**src/rtl/spi_flash_read_seq.sv**
```systemverilog
// SPI flash READ sequencer: drives the SPI interface register port to send opcode/address/dummy
// bytes and streams payload bytes back. Define SPI_FAST_READ_EN for FAST READ (0x0B + dummy byte).
module spi_flash_read_seq #(
    parameter int         TIMEOUT  = 1024,
    parameter logic [1:0] FREQ_SEL = 2'b01
) (
    input  logic        bus2ip_clk,
    input  logic        rst,
    input  logic        req,
    input  logic [23:0] addr,
    input  logic [7:0]  len,
    output logic        busy,
    output logic [7:0]  data_out,
    output logic        data_valid,
    output logic        done,
    output logic        err,
    output logic        m_wr,
    output logic        m_rd,
    output logic [1:0]  m_addr,
    output logic [8:0]  m_data,
    input  logic        m_wrack,
    input  logic        m_rdack,
    input  logic [7:0]  m_rdata
);

`ifdef SPI_FAST_READ_EN
    localparam logic [7:0] OPCODE = 8'h0B;
    localparam logic [8:0] HDR    = 9'd5;
`else
    localparam logic [7:0] OPCODE = 8'h03;
    localparam logic [8:0] HDR    = 9'd4;
`endif

    localparam int            CW        = $clog2(TIMEOUT) + 1;
    localparam logic [CW-1:0] WAIT_LAST = CW'(TIMEOUT - 1);

    typedef enum logic [2:0] {
        IDLE,
        CFG_WR,
        CFG_REL,
        TX_WR,
        TX_REL,
        RX_RD,
        DONE
    } state_t;

    state_t        state;
    logic [23:0]   addr_q;
    logic [8:0]    last_q;
    logic [8:0]    idx;
    logic [CW-1:0] wait_cnt;
    logic          timed_out;

    assign timed_out = (wait_cnt == WAIT_LAST);

    // TX FIFO word for byte k: header bytes first, dummy zeros after, EOF flag on the final byte.
    function automatic logic [8:0] tx_word(input logic [8:0] k, input logic [23:0] a,
                                           input logic [8:0] last);
        logic [7:0] b;
        case (k)
            9'd0:    b = OPCODE;
            9'd1:    b = a[23:16];
            9'd2:    b = a[15:8];
            9'd3:    b = a[7:0];
            default: b = 8'h00;
        endcase
        return {(k == last), b};
    endfunction

    always_ff @(posedge bus2ip_clk or posedge rst) begin
        if (rst) begin
            state      <= IDLE;
            addr_q     <= '0;
            last_q     <= '0;
            idx        <= '0;
            wait_cnt   <= '0;
            busy       <= 1'b0;
            data_out   <= '0;
            data_valid <= 1'b0;
            done       <= 1'b0;
            err        <= 1'b0;
            m_wr       <= 1'b0;
            m_rd       <= 1'b0;
            m_addr     <= '0;
            m_data     <= '0;
        end else begin
            done       <= 1'b0;
            data_valid <= 1'b0;
            case (state)
                IDLE: begin
                    if (req) begin
                        if (len == 8'd0) begin
                            done <= 1'b1;
                        end else begin
                            addr_q   <= addr;
                            last_q   <= HDR + {1'b0, len} - 9'd1;
                            err      <= 1'b0;
                            busy     <= 1'b1;
                            m_wr     <= 1'b1;
                            m_addr   <= 2'd0;
                            m_data   <= {7'b0, FREQ_SEL};
                            wait_cnt <= '0;
                            state    <= CFG_WR;
                        end
                    end
                end
                CFG_WR: begin
                    if (m_wrack) begin
                        m_wr  <= 1'b0;
                        state <= CFG_REL;
                    end else if (timed_out) begin
                        m_wr  <= 1'b0;
                        err   <= 1'b1;
                        state <= DONE;
                    end else begin
                        wait_cnt <= wait_cnt + 1'b1;
                    end
                end
                CFG_REL: begin
                    if (!m_wrack) begin
                        idx      <= 9'd0;
                        m_wr     <= 1'b1;
                        m_addr   <= 2'd2;
                        m_data   <= tx_word(9'd0, addr_q, last_q);
                        wait_cnt <= '0;
                        state    <= TX_WR;
                    end
                end
                TX_WR: begin
                    if (m_wrack) begin
                        m_wr  <= 1'b0;
                        state <= TX_REL;
                    end else if (timed_out) begin
                        m_wr  <= 1'b0;
                        err   <= 1'b1;
                        state <= DONE;
                    end else begin
                        wait_cnt <= wait_cnt + 1'b1;
                    end
                end
                TX_REL: begin
                    if (!m_wrack) begin
                        m_rd     <= 1'b1;
                        m_addr   <= 2'd3;
                        wait_cnt <= '0;
                        state    <= RX_RD;
                    end
                end
                // Header echoes are dropped; only bytes past the header reach the host.
                RX_RD: begin
                    if (m_rdack) begin
                        m_rd <= 1'b0;
                        idx  <= idx + 9'd1;
                        if (idx >= HDR) begin
                            data_out   <= m_rdata;
                            data_valid <= 1'b1;
                        end
                        if (idx == last_q) begin
                            state <= DONE;
                        end else begin
                            m_wr     <= 1'b1;
                            m_addr   <= 2'd2;
                            m_data   <= tx_word(idx + 9'd1, addr_q, last_q);
                            wait_cnt <= '0;
                            state    <= TX_WR;
                        end
                    end else if (timed_out) begin
                        m_rd  <= 1'b0;
                        err   <= 1'b1;
                        state <= DONE;
                    end else begin
                        wait_cnt <= wait_cnt + 1'b1;
                    end
                end
                DONE: begin
                    done  <= 1'b1;
                    busy  <= 1'b0;
                    state <= IDLE;
                end
                default: state <= IDLE;
            endcase
        end
    end

endmodule

```
**config.mk**
```make
export PLATFORM = ihp-sg13g2
export DESIGN_NAME = spi_flash_read_seq
export DESIGN_NICKNAME = d
export VERILOG_FILES = /design/src/rtl/spi_flash_read_seq.sv
export SDC_FILE = /design/constraint.sdc
export NUM_CORES = 1
export LEC_CHECK = 0
export ABC_CLOCK_PERIOD_IN_PS = 2400
export BUFFER_PORTS_ARGS = -buffer_cell sg13g2_buf_2
export CAP_MARGIN = 20
export CORE_MARGIN = 20
export CORE_UTILIZATION = 55
export CTS_BUF_LIST = sg13g2_buf_4 sg13g2_buf_8
export CTS_CLUSTER_SIZE = 6
export DETAILED_ROUTE_END_ITERATION = 16
export PLACE_DENSITY = 0.79
export SYNTH_ARGS = -nofsm -noshare
export SYNTH_HDL_FRONTEND = slang
export SYNTH_SLANG_ARGS = --single-unit
```
**constraint.sdc**
```tcl
create_clock -name bus2ip_clk -period 2.4 [get_ports bus2ip_clk]
set_clock_uncertainty 0.15 [all_clocks]
set_input_delay 0.48 -clock bus2ip_clk [delete_from_list [all_inputs] [get_ports bus2ip_clk]]
set_output_delay 0.48 -clock bus2ip_clk [all_outputs]
set_load 0.1 [all_outputs]
```
=== After elaboration in Yosys (flattened, before gate mapping) ===
Cells that the tools add are included.

* Bits in registers: 81
* Input port bits: 45

* Add/subtract/negate cells: 4
* Magnitude comparators: 1
* Equality and inequality tests: 24
* Muxes and demuxes: 58
* Bitwise operators: 1
* Reductions and logical operators: 25

{| class="wikitable"
|+ Operator list
! cell !! count
|-
| $mux 11 || 7
|-
| $mux 9 || 7
|-
| $pmux 11 s4 || 1
|-
| $pmux 8 s4 || 1
|-
| $mux 3 || 9
|-
| $pmux 9 s3 || 1
|-
| $eq 9x2->1 const B || 2
|-
| $eq 9x9->1 || 2
|-
| $logic_not 9->1 || 2
|-
| $mux 1 || 18
|-
| $ne 2x2->1 const B || 9
|-
| $pmux 3 s6 || 1
|-
| $pmux 9 s2 || 1
|-
| $reduce_and 3->1 || 5
|-
| $reduce_and 7->1 || 2
|-
| $mux 2 || 6
|-
| $reduce_and 6->1 || 2
|-
| $reduce_bool 4->1 || 3
|-
| $add 11x1->11 const B || 1
|-
| $eq 11x10->1 const B || 1
|-
| $add 3x8->9 const A || 1
|-
| $add 9x1->9 const B || 1
|-
| $eq 3x3->1 const B || 3
|-
| $eq 9x1->1 const B || 1
|-
| other kinds (18) || 26
|}

=== Longest topological paths before layout ===
Gate-level depths: netlist of the first run.

* Depth after elaboration: 6
* Mapped depth: 8
* Depth with buffers taken out: 6

=== Least setup slack after synthesis of the first run ===
OpenSTA, ideal clock, no wires.

* Path type: input -> register
* Start point: input len[0]
* End point: register addr_q[10]
* Library setup time: 122 ps
* Arrival: 1271 ps
* Required time: 2128 ps
* Slack: 857 ps
* Stages on the path: 6
* Path through: nor4_2 -> a21oi_1 -> nand3_1 -> buf_1 -> buf_1 -> mux2_1

* Cells in the longest elaborated chain, start to end: 3

{| class="wikitable"
|+ Ends and longest elaborated chain
! element !! line !! source
|-
| start: declaration || 11 || <nowiki>input logic [7:0] len,</nowiki>
|-
| $logic_not 8->1 || 92 || <nowiki>if (len == 8'd0) begin</nowiki>
|-
| $not 1->1 (no line) || n/a ||
|-
| $reduce_and 3->1 (no line) || n/a ||
|-
| end signal: assignment || 95 || <nowiki>addr_q <= addr;</nowiki>
|-
| end: declaration || 48 || <nowiki>logic [23:0] addr_q;</nowiki>
|}

No other way between the ends.
A chain may end at the register's enable or synchronous reset.

=== Final worst setup path of the first run ===
* Start point: register idx[3]
* End point: register wait_cnt[8]

* Cells in the longest elaborated chain, start to end: 3

{| class="wikitable"
|+ Ends and longest elaborated chain
! element !! line !! source
|-
| start: declaration || 50 || <nowiki>logic [8:0] idx;</nowiki>
|-
| start signal: assignment || 153 || <nowiki>idx <= idx + 9'd1;</nowiki>
|-
| $eq 9x9->1 || 158 || <nowiki>if (idx == last_q) begin</nowiki>
|-
| $ne 3x3->1 (no line) || n/a ||
|-
| $reduce_and 6->1 (no line) || n/a ||
|-
| end signal: assignment || 116 || <nowiki>wait_cnt <= wait_cnt + 1'b1;</nowiki>
|-
| end signal: assignment || 138 || <nowiki>wait_cnt <= wait_cnt + 1'b1;</nowiki>
|-
| end signal: assignment || 172 || <nowiki>wait_cnt <= wait_cnt + 1'b1;</nowiki>
|-
| end: declaration || 51 || <nowiki>logic [CW-1:0] wait_cnt;</nowiki>
|}

No other way between the ends.

==> results.json, run 1 <==
{
  "power.switching_fraction_pct": 30.19,
  "register_area_um2": 3968,
  "period_share_pct": 79.72,
  "die_width_um": 159.4,
  "antenna_found_initial": 0,
  "htree_levels": 4,
  "drive_gt1_share_pct": 17.15,
  "drt_drc_violations_left": 0,
  "worstSetupEndpointType": "flip-flop",
  "netlist_top_cells_area": "sg13g2_dfrbpq_1 51%, sg13g2_mux2_1 9.9%, sg13g2_o21ai_1 5.1%, sg13g2_nand2_1 4.0%, sg13g2_a21oi_1 3.1%",
  "mappedNetlistNets": 490,
  "drtAntennaViolNets": 0,
  "fin_crit_ps": 1913,
  "yosysSeqAreaShare_pct": 50.59,
  "holdCritStartpoint": "m_data[6]",
  "worst-slew-pin-transition_ps": 505.3,
  "avgSynthCellArea_um2": 17.63,
  "maxCapViolCount": 0,
  "dp_hpwl_um": 11550,
  "post_syn_instances": 445,
  "critPathArrivalTime_ps": 1970,
  "outcome": "finished with violations",
  "combinational_fraction_of_design_power_pct": 30.1,
  "postLayoutCellArea_um2": 8880,
  "cts-root-buf": "sg13g2_buf_4",
  "total_routing_usage_reported_by_global_routing_pct": 8.008,
  "crit_buf_inv": 1,
  "floorplan.tapcells": 0,
  "setup_viol": 0,
  "areaGrowthSynthToFinish_pct": 13.21,
  "total_cts_buffers": 17,
  "start_util_pct": 58.10,
  "rsz0062_at_grt": "no",
  "synth.distinct_cells": 32,
  "max_clock_freq_mhz": 522.7,
  "detailedRoute.firstIterationViolations": 195,
  "timing.slew.headroom_pct": 79.85,
  "clock-sinks": 81,
  "detailed_place.area_um2": 8406,
  "overflow": 0,
  "postCtsHoldBufs": 0,
  "num_io_pins": 70,
  "finalSetupTns_ps": 0,
  "share_clk_of_total_power_pct": 17.9,
  "routed-via-count": 3485,
  "detailed_route_wire_length_um": 14890,
  "global_placement_routability_congestion": 0.5503,
  "static-leakage-power_nw": 345.1,
  "critical_path.cell_chain": "xnor2_1 > nand4_1 > nor3_2 > a221oi_1 > buf_1 > a21oi_1 > a21oi_1",
  "max-clock-path-buffers": 2,
  "drv_fanout": 1,
  "critical_path.startpoint_type": "flip-flop",
  "number_of_global_route_vias_before_repair": 3527,
  "worstSetupPathType": "reg -> reg",
  "synth_top_flop_cell": "sg13g2_dfrbpq_1",
  "grt_pass1_wl_um": 23480,
  "p_int_w": 0.003510,
  "post_cts_resize_count": 0,
  "critPathMostFrequentCell": "sg13g2_a21oi_1",
  "cell_with_the_biggest_individual_delay_on_the_critical_path": "sg13g2_a221oi_1",
  "final_cell_count_no_fill": 548,
  "holdCritPathClass": "reg -> reg",
  "post-synth-top-area-cell": "sg13g2_dfrbpq_1",
  "cellPowerDensity_nw_per_um2": 566.3,
  "floorplan.die.height_um": 159.4,
  "yosys.area.top_type_share_pct": 50.59,
  "cts.clk_slew.worst_paths_ps": 40,
  "row_count": 30,
  "irDropWorstVdd_mv": 9.006,
  "timing.critical_path.fanout_max": 8,
  "tritoncts": "done",
  "area_of_the_multi_input_gates_um2": 3446,
  "power.switching_w": 0.001518,
  "post_synth_instance_area_um2": 7844,
  "critical-path-top-delay-family": "simple AND/OR/NAND/NOR gates",
  "finalNetCount": 580,
  "core_area_um2": 13500,
  "synth_seq_cells": 81,
  "antennaDiodeCount": 0,
  "die-area_um2": 25410,
  "post_cts_repair_timing_setup_buffer_count": 0,
  "drt_first_pass_iters": 4,
  "n_fill_cell": 647,
  "p_seq_share_pct": 52.0,
  "timing.critical_path.slowest_cell_delay_ps": 300,
  "per_cell_via_count_in_the_routed_design": 6.359,
  "yosysWarnings": 1,
  "critical_path_start": "idx[3]",
  "failed_checks": "fanout limit",
  "final-hold-violation-count": 0,
  "worst_r2r_startpoint": "idx[3]",
  "insertion_delay_ps": 330,
  "grt_start_max_net_pins": 17,
  "slew_viol_final": 0,
  "post-route-util_pct": 65.78,
  "cp_data_required_time_ps": 2460,
  "io_buffer_count": 69,
  "wl_per_cell_um": 27.17,
  "placedCellCount": 516
}
[tightest hold or removal path: stages (launching register included)]
cell and delay (ps):
sg13g2_dfrbpq_1 180, sg13g2_nand2_1 40, sg13g2_o21ai_1 40
[area by class of cell]
class | count | share of cell area, %
flip-flops and latches | 81 | 44.69
clock inverters | 15 | 0.9195
clock buffers | 17 | 4.414
repair buffers | 106 | 10.13
inverters | 17 | 1.042
multi-input cells | 312 | 38.80
[kinds of logic (layout without fill, tap and decap cells)]
kind of cell / count (synthesis) / count (layout) / synth area share [%]
and+or+nand+nor: 152 / 152 / 17.84
AOI/OAI and AO/OA: 99 / 99 / 12.51
DFF: 81 / 81 / 50.59
buffers and inverters: 52 / 155 / 5.483
muxes: 44 / 44 / 10.43
xor gates and xnor gates: 17 / 17 / 3.146
[power by group through the flow]
stage | clock network, W | logic [W] | registers [W]
after global routing | 0.000965 | 0.00164 | 0.00265
after CTS | 0.000916 | 0.00151 | 0.00262
after global placement | 0 | 0.00145 | 0.00262
after floorplan | 0 | 0.000991 | 0.00281
final | 0.000899 | 0.00151 | 0.00262
after detailed placement | 0 | 0.00150 | 0.00263
[placed cells by master, fill, tap and decap left out, types with 16 or more instances in the layout]
| master | synthesis | routed |
|---|---|---|
| sg13g2_inv_1 | 17 | 32 |
| sg13g2_mux2_1 | 43 | 43 |
| sg13g2_nand3_1 | 18 | 18 |
| sg13g2_nand2_1 | 43 | 43 |
| sg13g2_buf_1 | 17 | 34 |
| sg13g2_dfrbpq_1 | 81 | 81 |
| sg13g2_nor2_1 | 20 | 20 |
| sg13g2_a21oi_1 | 27 | 27 |
| sg13g2_o21ai_1 | 44 | 44 |
| sg13g2_buf_8 | 2 | 16 |
| sg13g2_buf_2 | 12 | 72 |
[per-layer routing]
metal / wire, um / track usage [%] / vias to the layer above
Metal5: 0 / 0 / -
Metal4: 671 / 0 / 0
Metal3: 6165 / 11.80 / 104
Metal2: 8050 / 21.37 / 1569
Metal1: - / - / 1812
[per-stage QoR]
step | hold slack (ps) | power (W) | worst slack, ps
5_1_grt | 156.0 | 0.005256 | 354.1
2_1_floorplan | 113.5 | 0.003802 | 157.5
6_report | 139.9 | 0.005028 | 486.7
3_3_place_gp | 123.0 | 0.004067 | 466.4
3_5_place_dp | 128.2 | 0.004130 | 389.4
4_1_cts | 139.3 | 0.005041 | 505.7
[cells in the mapped netlist (all sizes together), types with 4 or more instances]
library cell	n
a21oi	27
o21ai	44
nand4	10
a21o	10
nand2	43
a22oi	14
xor2	7
nor2	20
xnor2	10
a221oi	4
nor4	7
nand3	18
and2	8
nand3b	5
mux2	43
nor2b	8
or2	5
inv	17
nand2b	11
nor3	8
dfrbpq	81
or3	4
buf	35
[worst paths after layout]
| path | end | slack [ps] | cells past startpoint |
|---|---|---|---|
| worst min-delay path | m_data[6] | 140 | 2 |
| worst max register to register | wait_cnt[8] | 490 | 7 |
| worst min register to register | m_data[6] | 140 | 2 |
| worst max-delay path | wait_cnt[8] | 490 | 7 |
| min in group asynchronous | wait_cnt[7] | 390 | 2 |
| max in group asynchronous | addr_q[18] | 1190 | 4 |
[state kept, by name, indices dropped and copies added (netlist names), 2 cells and up]
signal    cells
addr_q       24
state         3
data_out      8
idx           9
m_data        9
m_addr        2
last_q        9
wait_cnt     11
Power figures use the tool's default switching activity.
==> run 2, diff against run 1 <==
Settings changed: ABC_AREA set to 1, ABC_CLOCK_PERIOD_IN_PS 2400 to 1900.
Clock period 2.4 ns to 1.9 ns, I/O delays scaled along.
==> run 2 against run 1 <==
Compared with the run above:
- the flow still finishes with violations (fanout limit)
- via count up 8.2%
- maximum frequency up 5.0%
- register-to-register slack worse by 410 ps
- global-route usage down 0.052 points
- area after synthesis up 1.4%
- sequential share of layout area down 1.6 points
- clock-buffer cell count unchanged
- die area up 1.1%
- worst setup slack worse by 410 ps
- sequential cell count unchanged
- cell count up 17%
- non-clock buffer count up 14
==> results.json, run 2 <==
{
  "drt_drc_violations_left": 0,
  "clock-sinks": 81,
  "grt_pass1_wl_um": 23530,
  "routed-via-count": 3770,
  "die-area_um2": 25680,
  "maxCapViolCount": 0,
  "top_count_cell_post_synth": "sg13g2_nand2_1",
  "final-hold-violation-count": 0,
  "drtAntennaViolNets": 0,
  "max-clock-path-buffers": 2,
  "critPathArrivalTime_ps": 1880,
  "avgSynthCellArea_um2": 15.54,
  "setup_viol": 0,
  "drt_first_pass_iters": 4,
  "placedCellCount": 603,
  "global_placement_routability_congestion": 0.5142,
  "overflow": 0,
  "post-synth-top-area-cell": "sg13g2_dfrbpq_1",
  "holdCritPathClass": "in -> reg",
  "post-route-util_pct": 65.46,
  "detailed_place.area_um2": 8689,
  "cts.clk_slew.worst_paths_ps": 30,
  "largest-register": "addr_q",
  "postLayoutCellArea_um2": 9204,
  "io_buffer_count": 69,
  "floorplan.die.height_um": 160.3,
  "register_area_um2": 3970,
  "cellPowerDensity_nw_per_um2": 724.8,
  "area_of_the_multi_input_gates_um2": 3382,
  "layout_common_cells": "87 x sg13g2_nand2_1, 81 x sg13g2_buf_2, 80 x sg13g2_dfrbpq_1, 70 x sg13g2_inv_1, 45 x sg13g2_o21ai_1",
  "largest_register_ffs": 24,
  "synth_top_flop_cell": "sg13g2_dfrbpq_1",
  "most_common_cell_after_layout_fill_and_taps_aside": "sg13g2_nand2_1",
  "timing.critical_path.fanout_max": 7,
  "netlist_top_cells_count": "87 x sg13g2_nand2_1, 81 x sg13g2_dfrbpq_1, 56 x sg13g2_inv_1, 45 x sg13g2_o21ai_1, 42 x sg13g2_nor2_1",
  "post_syn_instances": 512,
  "antenna_found_initial": 0,
  "failed_checks": "fanout limit",
  "yosys.area.top_type_share_pct": 49.89,
  "dp_hpwl_um": 11750,
  "insertion_delay_ps": 340,
  "cts-root-buf": "sg13g2_buf_4",
  "htree_levels": 4,
  "biggestRegsByFlops": "addr_q: 24 flops, wait_cnt: 11 flops",
  "metal3_length_um": 6335,
  "worst-slew-pin-transition_ps": 345.7,
  "detailedRoute.firstIterationViolations": 221,
  "number_of_global_route_vias_before_repair": 3809,
  "cp_data_required_time_ps": 1960,
  "floorplan.tapcells": 0,
  "drv_fanout": 1,
  "num_io_pins": 70,
  "core_area_um2": 14060,
  "synth.distinct_cells": 31,
  "metal4_wirelength_um": 616,
  "static-leakage-power_nw": 357.3,
  "critical_path.startpoint_type": "flip-flop",
  "outcome": "finished with violations",
  "fin_crit_ps": 1822,
  "period_share_pct": 95.89,
  "mappedNetlistNets": 557,
  "grt_start_max_net_pins": 17,
  "yosysWarnings": 1,
  "post_synth_instance_area_um2": 7954,
  "per_cell_via_count_in_the_routed_design": 5.900,
  "hold_ws_ps": 53.04,
  "total_routing_usage_reported_by_global_routing_pct": 7.956,
  "timing.slew.headroom_pct": 86.21,
  "wl_per_cell_um": 23.14,
  "total_cts_buffers": 17,
  "start_util_pct": 56.57,
  "netlist_top_cells_area": "sg13g2_dfrbpq_1 50%, sg13g2_nand2_1 7.9%, sg13g2_mux2_1 6.8%, sg13g2_o21ai_1 5.1%, sg13g2_nand3_1 4.0%",
  "drive_gt1_share_pct": 20.19,
  "row_count": 31,
  "worstSetupEndpointType": "flip-flop",
  "detailed_route_wire_length_um": 14790,
  "wl_metal2_um": 7832,
  "yosysSeqAreaShare_pct": 49.89,
  "n_fill_cell": 716,
  "final_cell_count_no_fill": 639,
  "slew_viol_final": 0,
  "synth_seq_cells": 81,
  "areaGrowthSynthToFinish_pct": 15.72,
  "max_clock_freq_mhz": 548.9,
  "die_width_um": 160.3,
  "worstSetupPathType": "reg -> reg",
  "antennaDiodeCount": 0,
  "finalNetCount": 671,
  "irDropWorstVdd_mv": 7.328,
  "tritoncts": "done"
}
run 2: cell types whose count changed after synthesis, moves of 12 or more:
| cell | previous run | this run |
|---|---|---|
| sg13g2_nor3_1 | 6 | 19 |
| sg13g2_nand3_1 | 18 | 35 |
| sg13g2_nand2_2 | 0 | 12 |
| sg13g2_nand2_1 | 43 | 87 |
| sg13g2_inv_1 | 17 | 56 |
| sg13g2_mux2_1 | 43 | 30 |
| sg13g2_nor2_1 | 20 | 42 |
run 2: final cells by class:
cell class	count	share of cell area, %
Clock buffer	17	4.258
Timing Repair Buffer	120	11.30
Multi-Input combinational cell	346	36.74
Inverter	60	3.686
Sequential cell	81	43.13
Clock inverter	15	0.8870
run 2: where the power goes:
group / internal (W) / switching, W
clock network: 0.000659 / 0.000458
logic: 0.000757 / 0.00142
registers: 0.00311 / 0.000268
total: 0.00452 / 0.00215
run 2: cell families after synthesis:
group	synth area share (%)
and+or+nand+nor	23.47
muxes	6.843
buffers and inverters	7.687
DFF	49.89
AOI/OAI and AO/OA	9.008
xor gates and xnor gates	3.102
run 2: what timing repair did:
| action | 4_1_cts | 5_1_grt |
|---|---|---|
| gates resized for setup | 0 | 4 |
| setup buffers | 0 | 4 |
| endpoints found under the setup margin | 0 | 10 |
| hold buffers | 0 | 0 |
run 2: path summary, 6_finish.rpt:
check / end / depth (start not counted) / slack, ps / startpoint
max: m_data[0] / 12 / 80 / idx[1]
min: last_q[0] / 2 / 50 / len[0]
min in group asynchronous: wait_cnt[4] / 2 / 140 / rst
max reg2reg: m_data[0] / 12 / 80 / idx[1]
max in group asynchronous: m_data[4] / 4 / 950 / rst
min reg2reg: wait_cnt[10] / 1 / 130 / wait_cnt[10]
run 2: critical path, stage by stage, from the launching register on:
cell,delay [ps]
sg13g2_dfrbpq_1,260
sg13g2_nand2_2,80
sg13g2_nor2b_2,80
sg13g2_nand3_1,80
sg13g2_buf_1,140
sg13g2_nor3_2,180
sg13g2_nand3_1,150
sg13g2_buf_1,150
sg13g2_a21oi_2,160
sg13g2_nand3_1,100
sg13g2_nand2_1,60
sg13g2_nor2_1,40
sg13g2_nor2_1,70
run 2: stage by stage:
step	worst slack (ps)	setup TNS, ps	total power [W]
2_1_floorplan	353.5	0	0.005037
3_3_place_gp	119.7	0	0.005498
3_5_place_dp	62.39	0	0.005567
4_1_cts	84.79	0	0.006692
5_1_grt	-8.888	-14.85	0.007005
6_report	78.07	0	0.006671
run 2: layer usage:
metal / track usage [%] / share of wire (%)
Metal2: 20.68 / 53
Metal3: 12.17 / 43
Metal4: 0 / 4.2
Metal5: 0 / 0.014
==> run 3, diff against run 2 <==
Settings changed: CTS_BUF_LIST sg13g2_buf_4 sg13g2_buf_8 to sg13g2_buf_8.
==> run 3 against run 2 <==
Compared with the run above:
- the run still ends with fanout limit unresolved
- sequential share of layout area hardly changed
- non-clock buffer count stayed put
- clock-buffer cell count stayed put
- critical path depth stayed put
- critical path type unchanged
- largest cell class unchanged
==> results.json, run 3 (synthesis results as in run 2) <==
{
  "total_cts_buffers": 17,
  "timing.slew.headroom_pct": 85.97,
  "cell_with_the_biggest_individual_delay_on_the_critical_path": "sg13g2_dfrbpq_1",
  "io_buffer_count": 69,
  "row_count": 31,
  "grt_pass1_wl_um": 23490,
  "worst-slew-pin-transition_ps": 351.9,
  "antenna_found_initial": 0,
  "worstSetupPathType": "reg -> reg",
  "drt_first_pass_iters": 5,
  "dp_hpwl_um": 11750,
  "worstSetupEndpointType": "flip-flop",
  "tritoncts": "done",
  "final_cell_count_no_fill": 639,
  "grt_start_max_net_pins": 17,
  "static-leakage-power_nw": 357.7,
  "irDropWorstVdd_mv": 7.300,
  "detailed_route_wire_length_um": 14720,
  "detailedRoute.firstIterationViolations": 214,
  "failed_checks": "fanout limit",
  "area_of_the_multi_input_gates_um2": 3382,
  "critical_path.startpoint_type": "flip-flop",
  "antennaDiodeCount": 0,
  "final-hold-violation-count": 0,
  "n_fill_cell": 713,
  "most_common_cell_after_layout_fill_and_taps_aside": "sg13g2_nand2_1",
  "slew_viol_final": 0,
  "insertion_delay_ps": 230,
  "period_share_pct": 96.08,
  "max-clock-path-buffers": 2,
  "routed-via-count": 3750,
  "finalNetCount": 671,
  "placedCellCount": 603,
  "timing.critical_path.fanout_max": 7,
  "max_clock_freq_mhz": 547.8,
  "biggestRegsByFlops": "addr_q: 24 flops, wait_cnt: 11 flops",
  "wl_per_cell_um": 23.03,
  "drt_drc_violations_left": 0,
  "metal3_length_um": 6282,
  "holdCritPathClass": "reg -> reg",
  "cellPowerDensity_nw_per_um2": 725.6,
  "largest_register_ffs": 24,
  "clock-sinks": 81,
  "core_area_um2": 14060,
  "fin_crit_ps": 1825,
  "num_io_pins": 70,
  "finalSetupTns_ps": 0,
  "layout_common_cells": "87 x sg13g2_nand2_1, 81 x sg13g2_buf_2, 80 x sg13g2_dfrbpq_1, 70 x sg13g2_inv_1, 45 x sg13g2_o21ai_1",
  "timing.critical_path.slowest_cell_delay_ps": 260,
  "largest-register": "addr_q",
  "drive_gt1_share_pct": 20.19,
  "overflow": 0,
  "floorplan.die.height_um": 160.3,
  "cts.clk_slew.worst_paths_ps": 30,
  "die-area_um2": 25680,
  "total_routing_usage_reported_by_global_routing_pct": 7.945,
  "maxCapViolCount": 0,
  "wl_metal2_um": 7928,
  "htree_levels": 4,
  "cp_data_required_time_ps": 1850,
  "start_util_pct": 56.57,
  "global_placement_routability_congestion": 0.5142,
  "drv_fanout": 1,
  "cts-root-buf": "sg13g2_buf_8",
  "setup_viol": 0,
  "register_area_um2": 3970,
  "die_width_um": 160.3,
  "per_cell_via_count_in_the_routed_design": 5.869,
  "number_of_global_route_vias_before_repair": 3806,
  "critPathMostFrequentCell": "sg13g2_nand3_1",
  "critPathArrivalTime_ps": 1780,
  "floorplan.tapcells": 0,
  "drtAntennaViolNets": 0,
  "outcome": "finished with violations",
  "metal4_wirelength_um": 506,
  "critical_path.cell_chain": "nand2_2 > nor2b_2 > nand3_1 > buf_1 > nor3_2 > nand3_1 > buf_1 > a21oi_2 > nand3_1 > nand3_1 > nor2_1 > nor2_1",
  "areaGrowthSynthToFinish_pct": 15.83
}
run 3: cell types whose count changed in the layout (fill, tap and decap cells not counted):
cell,delta
sg13g2_buf_8,+1
sg13g2_buf_4,-1
run 3: layout make-up:
type / count / area share [%]
Sequential cell: 81 / 43.09
Clock buffer: 17 / 4.352
Multi-Input combinational cell: 346 / 36.71
Inverter: 60 / 3.683
Clock inverter: 15 / 0.8862
Timing Repair Buffer: 120 / 11.28
run 3: final timing paths:
kind	startpoint	to	slack, ps	depth (start not counted)
min in group asynchronous	rst	wait_cnt[4]	250	2
hold / removal	wait_cnt[10]	wait_cnt[10]	130	1
setup reg to reg	idx[1]	m_data[0]	70	12
setup / recovery	idx[1]	m_data[0]	70	12
max in group asynchronous	rst	m_data[4]	840	4
hold reg to reg	wait_cnt[10]	wait_cnt[10]	130	1
run 3: stage by stage:
step                power (W)  util [%]  instance area, um2  setup WS (ps)  hold WS, ps
global placement     0.005498     61.79                8689          119.7        118.7
detailed placement   0.005567     61.79                8689          62.39        120.8
global route         0.007020     65.52                9214         -15.54        133.5
finish               0.006686     65.52                9214          74.57        126.6
floorplan            0.005037         -                7956          353.5        109.7
CTS                  0.006709     65.23                9172          86.35        130.3
run 3: per-layer routing:
| layer | vias up | share of wire (%) | track usage (%) |
|---|---|---|---|
| Metal1 | 1983 | - | - |
| Metal2 | 1675 | 54 | 20.63 |
| Metal5 | - | 0 | 0 |
| Metal3 | 92 | 43 | 12.17 |
| Metal4 | 0 | 3.4 | 0 |
run 3: what timing repair did:
item,CTS,global route
gates resized for setup,0,4
hold buffers,0,0
setup buffers,0,4
setup endpoints to repair,0,10
run 3: critical path: cells and delay by family (launching register included):
family                 cells  cell delay, ps
buffers and inverters      2             290
and+or+nand+nor            9             840
AOI/OAI and AO/OA          1             160
DFF                        1             260
run 3: report_power, final:
group,internal (W),switching (W)
combinational,0.000758,0.00142
clock,0.000674,0.000454
sequential,0.00311,0.000268
total,0.00454,0.00215
